**src/rtl/rb_param.sv**
```systemverilog
// ---------------------------------------------------------------------------
// rb_param : parametrised register bank, one write port, NUM_RD read ports,
//            with a sequenced bulk-clear engine.
//
// Parameters
//   DATA_W  : register width in bits
//   ADDR_W  : register-select width, DEPTH = 2**ADDR_W entries
//   NUM_RD  : number of independent combinational read ports
//   ZERO_R0 : 1 = register 0 reads as 0 and writes to it are discarded
//
// Ports
//   clk, rst_n       : rising-edge clock, asynchronous active-low reset
//   wr_en/addr/data  : single write port (writeback stage)
//   rd_addr, rd_data : packed read selects / data, port k at [k*W +: W]
//   clr_req          : start a bulk clear (sampled only while idle)
//   clr_busy         : clear sequence in progress, writes are rejected
//   clr_done         : one-cycle pulse after the last entry is cleared
//   wr_drop          : registered pulse, a write was rejected during clear
//
// Optional feature (macro RB_WRITE_BYPASS_EN):
//   defined   : an accepted write is forwarded to matching read ports in the
//               same cycle, and the entry being cleared reads as 0
//   undefined : reads return registered array contents only
//
// state | meaning
// ------+-------------------------------------------------------------
// IDLE  | normal operation, waits for clr_req
// CLEAR | wipes entry[cnt] each cycle, DEPTH cycles, writes rejected
// DONE  | one-cycle clr_done pulse, writes accepted, clr_req ignored
// ---------------------------------------------------------------------------
module rb_param #(
    parameter int DATA_W  = 16,
    parameter int ADDR_W  = 4,
    parameter int NUM_RD  = 2,
    parameter int ZERO_R0 = 0
) (
    input  logic                     clk,
    input  logic                     rst_n,
    input  logic                     wr_en,
    input  logic [ADDR_W-1:0]        wr_addr,
    input  logic [DATA_W-1:0]        wr_data,
    input  logic [NUM_RD*ADDR_W-1:0] rd_addr,
    output logic [NUM_RD*DATA_W-1:0] rd_data,
    input  logic                     clr_req,
    output logic                     clr_busy,
    output logic                     clr_done,
    output logic                     wr_drop
);

    localparam int DEPTH = 2 ** ADDR_W;
    // DEPTH-1 expressed at counter width; the sequence ends on this value
    localparam logic [ADDR_W-1:0] CNT_LAST = '1;

    typedef enum logic [1:0] {
        S_IDLE  = 2'd0,
        S_CLEAR = 2'd1,
        S_DONE  = 2'd2
    } state_t;

    state_t              state, state_nxt;
    logic [ADDR_W-1:0]   cnt, cnt_nxt;
    logic [DATA_W-1:0]   mem [DEPTH];
    logic                wr_ok;
    logic                r0_hit;

    assign r0_hit = (ZERO_R0 != 0) && (wr_addr == '0);
    assign wr_ok  = wr_en && (state != S_CLEAR) && !r0_hit;

    always_ff @(posedge clk or negedge rst_n) begin
        if (!rst_n) begin
            state <= S_IDLE;
            cnt   <= '0;
        end else begin
            state <= state_nxt;
            cnt   <= cnt_nxt;
        end
    end

    always_comb begin
        state_nxt = state;
        cnt_nxt   = cnt;
        clr_busy  = 1'b0;
        clr_done  = 1'b0;
        case (state)
            S_IDLE: begin
                if (clr_req) begin
                    state_nxt = S_CLEAR;
                    cnt_nxt   = '0;
                end
            end
            S_CLEAR: begin
                clr_busy = 1'b1;
                if (cnt == CNT_LAST) begin
                    state_nxt = S_DONE;
                    cnt_nxt   = '0;
                end else begin
                    cnt_nxt = cnt + 1'b1;
                end
            end
            S_DONE: begin
                clr_done  = 1'b1;
                state_nxt = S_IDLE;
            end
            default: begin
                state_nxt = S_IDLE;
                cnt_nxt   = '0;
            end
        endcase
    end

    always_ff @(posedge clk or negedge rst_n) begin
        if (!rst_n) begin
            for (int i = 0; i < DEPTH; i++) begin
                mem[i] <= '0;
            end
        end else if (state == S_CLEAR) begin
            mem[cnt] <= '0;
        end else if (wr_ok) begin
            mem[wr_addr] <= wr_data;
        end
    end

    always_ff @(posedge clk or negedge rst_n) begin
        if (!rst_n) begin
            wr_drop <= 1'b0;
        end else begin
            wr_drop <= wr_en && (state == S_CLEAR);
        end
    end

    always_comb begin
        rd_data = '0;
        for (int k = 0; k < NUM_RD; k++) begin : g_rd
            logic [ADDR_W-1:0] sel;
            logic [DATA_W-1:0] word;
            sel  = rd_addr[k*ADDR_W +: ADDR_W];
            word = mem[sel];
`ifdef RB_WRITE_BYPASS_EN
            if ((state == S_CLEAR) && (sel == cnt)) begin
                word = '0;
            end
            if (wr_ok && (sel == wr_addr)) begin
                word = wr_data;
            end
`endif
            // hardwired zero wins over any forwarding
            if ((ZERO_R0 != 0) && (sel == '0)) begin
                word = '0;
            end
            rd_data[k*DATA_W +: DATA_W] = word;
        end
    end

endmodule

```
**config.mk**
```make
export PLATFORM = asap7
export DESIGN_NAME = rb_param
export DESIGN_NICKNAME = d
export VERILOG_FILES = /design/src/rtl/rb_param.sv
export SDC_FILE = /design/constraint.sdc
export NUM_CORES = 1
export LEC_CHECK = 0
export ABC_AREA = 1
export ABC_CLOCK_PERIOD_IN_PS = 635
export BUFFER_PORTS_ARGS = -buffer_cell BUFx2_ASAP7_75t_R
export CORE_MARGIN = 1.5
export CORE_UTILIZATION = 55
export CORNER = WC
export CTS_CLUSTER_DIAMETER = 15
export DETAILED_ROUTE_END_ITERATION = 16
export PLACE_DENSITY = 0.77
export SLEW_MARGIN = 0
export SYNTH_ARGS = -nofsm -noshare
export SYNTH_HDL_FRONTEND = slang
export SYNTH_SLANG_ARGS = --single-unit
```
**constraint.sdc**
```tcl
# times in ps, capacitances in fF
create_clock -name clk -period 635 [get_ports clk]
set_clock_uncertainty 20 [all_clocks]
set_input_delay 127 -clock clk [delete_from_list [all_inputs] [get_ports clk]]
set_output_delay 127 -clock clk [all_outputs]
set_load 1 [all_outputs]
```
==> results of run 1 <==
## per-stage QoR
| stage | utilization | hold slack, ps |
|---|---|---|
| global placement | 0.579 | 62.7 |
| CTS | 0.592 | 8.89 |
| floorplan | - | 59.5 |
| detailed placement | 0.579 | 63.9 |
| global route | 0.592 | 2.46 |
| finish | 0.592 | 0.779 |
## placed cells by master (no fill, tap or decap)
master / instances
INVx6: 1
NAND3x1: 202
AO21x1: 66
BUFx3: 26
BUFx8: 8
INVx4: 3
BUFx16f: 16
DFFASRHQNx1: 263
OAI21x1: 400
AND2x4: 1
TIEHIx1: 263
OR3x1: 11
INVx2: 15
AOI21x1: 337
AND4x1: 32
BUFx6f: 36
OR2x2: 54
AND3x1: 3
INVx3: 9
INVx1: 48
BUFx2: 89
OA21x2: 1
BUFx10: 1
NAND2x2: 7
BUFx5: 11
NOR2x2: 4
AO32x1: 1
AOI211x1: 48
NOR2x1: 158
AND2x2: 54
NAND2x1: 273
NOR3x1: 48
## flip-flops by register name, summed over array words and instances (netlist names)
signal,flops
state,2
wr_drop,1
cnt,4
mem,256
## kinds of logic (layout without fill, tap and decap cells)
| logic type | Yosys count | count (layout) | share of synthesized area |
|---|---|---|---|
| AO/OA/AOI/OAI | 853 | 853 | 0.318 |
| buffers and inverters | 303 | 263 | 0.0700 |
| other | 1 | 263 | 0.000139 |
| flip-flops | 263 | 263 | 0.316 |
| AND/OR/NAND/NOR | 847 | 847 | 0.296 |
## metal layers
layer,GRT usage,vias to the layer above,part of all wire
M5,0.0186,2,0.020
M6,0,0,0
M3,0.285,1931,0.52
M4,0.0283,122,0.15
M7,0,-,0
M2,0.311,13008,0.31
M1,-,7898,-
## path summary, 6_finish.rpt
path | depth (start not counted) | start | to
setup / recovery | 6 | mem[222]$_DFFE_PN0P_ | rd_data[14]
hold / removal | 1 | rst_n | mem[237]$_DFFE_PN0P_
setup reg to reg | 6 | state[1]$_DFFE_PN0P_ | mem[213]$_DFFE_PN0P_
hold reg to reg | 1 | mem[166]$_DFFE_PN0P_ | mem[166]$_DFFE_PN0P_
max in group asynchronous | 2 | rst_n | mem[66]$_DFFE_PN0P_
min in group clk | 2 | clr_req | state[0]$_DFFE_PN0P_
## power groups by stage
stage	Combinational, mW	Clock [mW]	Sequential (mW)
5_1_grt	0.703	0.328	0.632
3_3_place_gp	0.657	0	0.624
2_1_floorplan	0.591	0	0.603
3_5_place_dp	0.669	0	0.628
6_report	0.674	0.317	0.624
4_1_cts	0.670	0.316	0.622
## area by class of cell
type	count	area (µm²)	area share
Clock buffer	25	6.63	0.0197
Clock inverter	4	0.306	0.000911
Inverter	72	3.70	0.0110
Multi-Input combinational cell	1700	194	0.577
Sequential cell	263	99.7	0.297
Tap cell	176	5.13	0.0153
Tie cell	263	11.5	0.0342
Timing Repair Buffer	162	15.4	0.0458
## worst reg2reg max path, stage by stage (launching register included)
cell	delay, ps
DFFASRHQNx1	120
NAND2x2	46
BUFx6f	71
OAI21x1	81
INVx3	114
NAND2x1	47
OAI21x1	18
==> impl_metrics.tcl, run 1 <==
set metrics [dict create \
    gr-usage-all-layers 0.133 \
    power_density_nw_per_um2 4800 \
    status "completed" \
    fillers 2844 \
    drt_drc_violations_left 0 \
    clock-sinks 263 \
    leakagePower_nw 3250 \
    place.gp.congestion 0.604 \
    rsz0062_at_grt "no" \
    synth_seq_cells 263 \
    share_of_the_clock_period_used_by_the_worst_path 0.947 \
    timing.final.setup_violations 0 \
    setup_slack_of_the_most_critical_reg_to_reg_path_ps 76 \
    port_buffers 66 \
    detailroute.wirelength.m4_um 1200 \
    hold_class "input port to asynchronous set/reset pin" \
    wl_um 8170 \
    yosys_most_used_dff "DFFASRHQNx1" \
    final_hold_viol_count 0 \
    initial_cell_density_of_the_core 0.555 \
    crit_arrival_ps 454 \
    cell_internal_power_dissipation_mw 0.854 \
    dieHeight_um 27.0 \
    critical_path.most_common_cell "NAND2x1" \
    post-dp-hpwl_um 5580 \
    nets 2512 \
    postLayoutCellArea_um2 336 \
    worst_margin_pin_slew_ps 236 \
    globalRoute.totalOverflow 0 \
    syn_inst_count 2267 \
    critical_path.n_buffers_inverters 2 \
    power_frac_clock 0.196 \
    synth-async-reset-ratio 1.00 \
    critical_path.endpoint_type "primary output" \
    switching_share 0.469 \
    max-slew-margin-rel 0.264 \
    largest_net_degree_at_the_start_of_global_routing 82 \
    synth.most_common_cell "OAI21x1" \
    detail_route.first_pass.iterations 6 \
    crit_path_max_fanout 3 \
    drt_iter0_markers 524 \
    totalNegativeSetupSlack_ps 0 \
    clk_path_buf_depth 3 \
    drtAntennaViolNets 0 \
    post_cts_hold_buffer_count 0 \
    critical-path-top-delay-family "flip-flops" \
    finalNonFillerCells 2665 \
    worstSkewPairLatency_ps 127 \
    critical_path_required_ps 488 \
    synth-seq-area-share 0.316 \
    synthesis.area_um2 316 \
    htree_levels 1 \
    yosys-top-cells-area "DFFASRHQNx1 32%, OAI21x1 15%, AOI21x1 12%, NAND3x1 10%, NAND2x1 7.6%" \
    worstPathCellList "INVx1 > NOR2x1 > OAI21x1 > NAND2x1 > NAND2x1 > BUFx2" \
    max_cap_violations 0 \
    crit_slowest_cell "DFFASRHQNx1" \
    switchingPower_mw 0.757 \
    synth_cell_types 29 \
    avgViaCountPerCell 8.62 \
    cp_class "flop to primary output" \
    seqPwrFrac 0.386 \
    synthDominantCellAreaShare 0.316 \
    synthesis.yosys.warnings 1 \
    antenna_cells_inserted 0 \
    register_clock_pin_slew_on_the_reported_worst_setup_and_hold_paths_ps 23 \
    power.ir.vdd_worst_mv 2.06 \
    combPwrFrac 0.418 \
    cts_tree "built" \
    routed-via-count 22961 \
    placementRows 88 \
    dieArea_um2 727 \
    m2Wirelength_um 2550 \
    power.total_mw 1.61 \
    grt_first_pass_wirelength_um 12200 \
    root_buffer "BUFx8" \
    placed_cells 2636 \
    final_critical_period_ps 601 \
    critical-path-max-stage-delay_ps 119 \
    cts.repair_timing.setup_buffer_count 0 \
    netlist_top_cells_count "400 x OAI21x1, 337 x AOI21x1, 273 x NAND2x1, 263 x DFFASRHQNx1, 202 x NAND3x1" \
    syn2layout_area_growth_pct 6.51 \
    cells_resized_by_post_cts_repair 0 \
    route.detailed.wl_per_inst_um 3.07 \
    vias_in_the_first_global_route 20469 \
    syn_avg_cell_area_um2 0.139 \
    post_route_cells_drive_above_1_share 0.135 \
    wl_m3_um 4250 \
    achievable-frequency_mhz 1660 \
    post-place-ws_ps 49.0 \
    design.core.area_um2 568 \
    timing_max_transition_violations_final 0 \
    width_of_the_die_um 27.0 \
    yosys.area.top_type "DFFASRHQNx1" \
    design.portCount 67 \
    critical_path.startpoint_type "flop" \
    timing.final.ws_setup_ps 33.7 \
    tritoncts.num_buffers 18 \
    dpl-instance-area_um2 329 \
]
Note: power is estimated with default switching activity, not from simulation.
==> inputs of run 2 (changes only) <==
--- a/config.mk
+++ b/config.mk
@@ -6,14 +6,14 @@
 export NUM_CORES = 1
 export LEC_CHECK = 0
 export ABC_AREA = 1
-export ABC_CLOCK_PERIOD_IN_PS = 635
+export ABC_CLOCK_PERIOD_IN_PS = 485
 export BUFFER_PORTS_ARGS = -buffer_cell BUFx2_ASAP7_75t_R
 export CORE_MARGIN = 1.5
-export CORE_UTILIZATION = 55
+export CORE_UTILIZATION = 45
 export CORNER = WC
 export CTS_CLUSTER_DIAMETER = 15
 export DETAILED_ROUTE_END_ITERATION = 16
-export PLACE_DENSITY = 0.77
+export PLACE_DENSITY = 0.68
 export SLEW_MARGIN = 0
 export SYNTH_ARGS = -nofsm -noshare
 export SYNTH_HDL_FRONTEND = slang
==> constraint.sdc (replaced) <==
# times in ps, capacitances in fF
create_clock -name clk -period 485 [get_ports clk]
set_clock_uncertainty 20 [all_clocks]
set_input_delay 97 -clock clk [delete_from_list [all_inputs] [get_ports clk]]
set_output_delay 97 -clock clk [all_outputs]
set_load 1 [all_outputs]
==> run 2 against run 1 <==
Compared with the run above:
- the flow now finishes with violations (setup timing)
- sequential power grew 29%
- sequential share of layout area shrank 1.8 points
- worst setup slack lost 81 ps
- utilization shrank 7.5 points
- final area grew 6.5%
- global-route usage shrank 1.5 points
- via count grew 3.9%
- first-iteration DRC count shrank 36%
- die area grew 20%
- combinational power grew 48%
- clock power grew 39%
- critical path depth is the same
==> impl_metrics.tcl, run 2 (synthesized netlist as in run 1, its figures left out) <==
set metrics [dict create \
    design.core.area_um2 693 \
    gr-usage-m3 0.251 \
    share_of_the_clock_period_used_by_the_worst_path 1.10 \
    syn2layout_area_growth_pct 13.4 \
    final_hold_viol_count 0 \
    htree_levels 1 \
    timing_max_transition_violations_final 0 \
    power.total_mw 2.24 \
    largest_registers "mem (256), cnt (4), state (2)" \
    routed-via-count 23858 \
    hold_class "input port to flop" \
    failed_checks "setup timing" \
    layout.cells.most_common_list "400 x OAI21x1, 337 x AOI21x1, 273 x NAND2x1" \
    crit_arrival_ps 415 \
    use_m4 0.0199 \
    largest_net_degree_at_the_start_of_global_routing 61 \
    antenna_cells_inserted 0 \
    grt_first_pass_wirelength_um 12900 \
    critical_path.startpoint_type "flop" \
    drt_iter0_markers 335 \
    number_of_flip_flops_under_the_largest_register_name 256 \
    clk_path_buf_depth 3 \
    max-slew-margin-rel 0.305 \
    min_path_cells 3 \
    gr-usage-all-layers 0.118 \
    finish.utilization 0.517 \
    hold_path.startpoint "clr_req" \
    layout_commonest_cell "OAI21x1" \
    globalRoute.totalOverflow 0 \
    power.ir.vdd_worst_mv 3.60 \
    crit_path_max_fanout 3 \
    achievable-frequency_mhz 1880 \
    leakagePower_nw 3710 \
    critical_path.endpoint_type "primary output" \
    grt.m2_usage 0.291 \
    placementRows 97 \
    tritoncts.num_buffers 18 \
    root_buffer "BUFx8" \
    hold-path-endpoint "state[0]$_DFFE_PN0P_" \
    postLayoutCellArea_um2 358 \
    place.gp.congestion 0.596 \
    rsz0062_at_grt "yes" \
    post-dp-hpwl_um 6140 \
    register_clock_pin_slew_on_the_reported_worst_setup_and_hold_paths_ps 22 \
    dieHeight_um 29.5 \
    dieArea_um2 869 \
    status "finished, violations left" \
    worst_margin_pin_slew_ps 222 \
    cts_tree "built" \
    global_route_layer_with_the_greatest_usage "M2" \
    source_of_the_worst_register_to_register_timing_path "state[1]$_DFFE_PN0P_" \
    final_critical_period_ps 532 \
    cp_class "flop to primary output" \
    nets 2714 \
    worstSkewPairLatency_ps 127 \
    critical_path_required_ps 368 \
    regMostFlops "mem" \
    initial_cell_density_of_the_core 0.456 \
    drtAntennaViolNets 0 \
    r2r-end "mem[104]$_DFFE_PN0P_" \
    port_buffers 66 \
    fillers 3460 \
    vias_in_the_first_global_route 21200 \
    avgViaCountPerCell 8.13 \
    post-place-ws_ps -13.9 \
    clock-sinks 263 \
    r2r.worst_path.cells 6 \
    setup_slack_of_the_most_critical_reg_to_reg_path_ps 12 \
    timing.final.setup_violations 32 \
    wl_um 8650 \
    timing.final.ws_setup_ps -47.3 \
    max_cap_violations 0 \
    drt_drc_violations_left 0 \
    power_density_nw_per_um2 6260 \
    route.detailed.wl_per_inst_um 2.95 \
    detail_route.first_pass.iterations 4 \
    width_of_the_die_um 29.5 \
    design.portCount 67 \
    dpl-instance-area_um2 341 \
    post_route_cells_drive_above_1_share 0.204 \
]
## run 2: changes by cell type in the layout (fill, tap and decap cells not counted)
cell / delta
BUFx2: +103
BUFx3: +48
BUFx6f: +41
INVx1: -10
INVx2: +10
BUFx10: +6
BUFx5: +6
INVx3: -2
BUFx12f: +1
BUFx8: -1
INVx4: +1
INVx6: +1
## run 2: metal layers
metal | wire length [µm] | share of wire
M6 | 0 | 0
M3 | 4490 | 0.52
M7 | 0 | 0
M5 | 106 | 0.012
M4 | 1030 | 0.12
M2 | 3030 | 0.35
## run 2: power breakdown
group	switching (mW)	total, mW	internal (mW)
Sequential	0.196	0.803	0.607
Combinational	0.635	1.00	0.362
Clock	0.193	0.440	0.247
Total	1.02	2.24	1.22
## run 2: worst max-delay path, cell delays in order, from the launching register on
cell	delay, ps
DFFASRHQNx1	121
NAND2x1	35
AOI21x1	20
AOI21x1	23
NAND2x1	27
NAND2x1	29
BUFx3	31
## run 2: layout make-up
class                      count  area, µm²  share of cell area
multi-input combinational   1700        194               0.541
tap                          243       7.09              0.0198
timing repair buffer         363       34.5              0.0962
sequential                   263       99.7               0.278
clock buffer                  28       7.28              0.0203
tie                          263       11.5              0.0321
timing repair inverter         1     0.0875            0.000244
inverter                      72       3.88              0.0108
clock inverter                 3      0.248            0.000692
## run 2: timing repair
item,CTS,global route
gates cloned,1,0
hold endpoints to repair,34,0
setup buffers,83,28
hold buffers,3,0
pin swaps,154,37
setup endpoints to repair,33,92
resized for setup,45,8
## run 2: through the flow
stage | std cells | hold slack [ps] | setup TNS [ps]
2_1_floorplan | 2529 | 48.8 | 0
3_3_place_gp | 2791 | 62.6 | -93.7
3_5_place_dp | 2791 | 66.8 | -132
4_1_cts | 2908 | 9.02 | -1268
5_1_grt | 2936 | 8.87 | -1594
6_report | 2936 | 14.0 | -1086
## run 2: worst max path at each step
stage / slack [ps] / endpoint / from
global placement: -12 / rd_data[0] / rd_addr[0]
detailed placement: -14 / rd_data[9] / rd_addr[0]
CTS: -54 / rd_data[14] / mem[222]$_DFFE_PN0P_
global route: -66 / rd_data[14] / mem[238]$_DFFE_PN0P_
floorplan: 3 / rd_data[20] / rd_addr[4]
finish: -47 / rd_data[19] / mem[227]$_DFFE_PN0P_
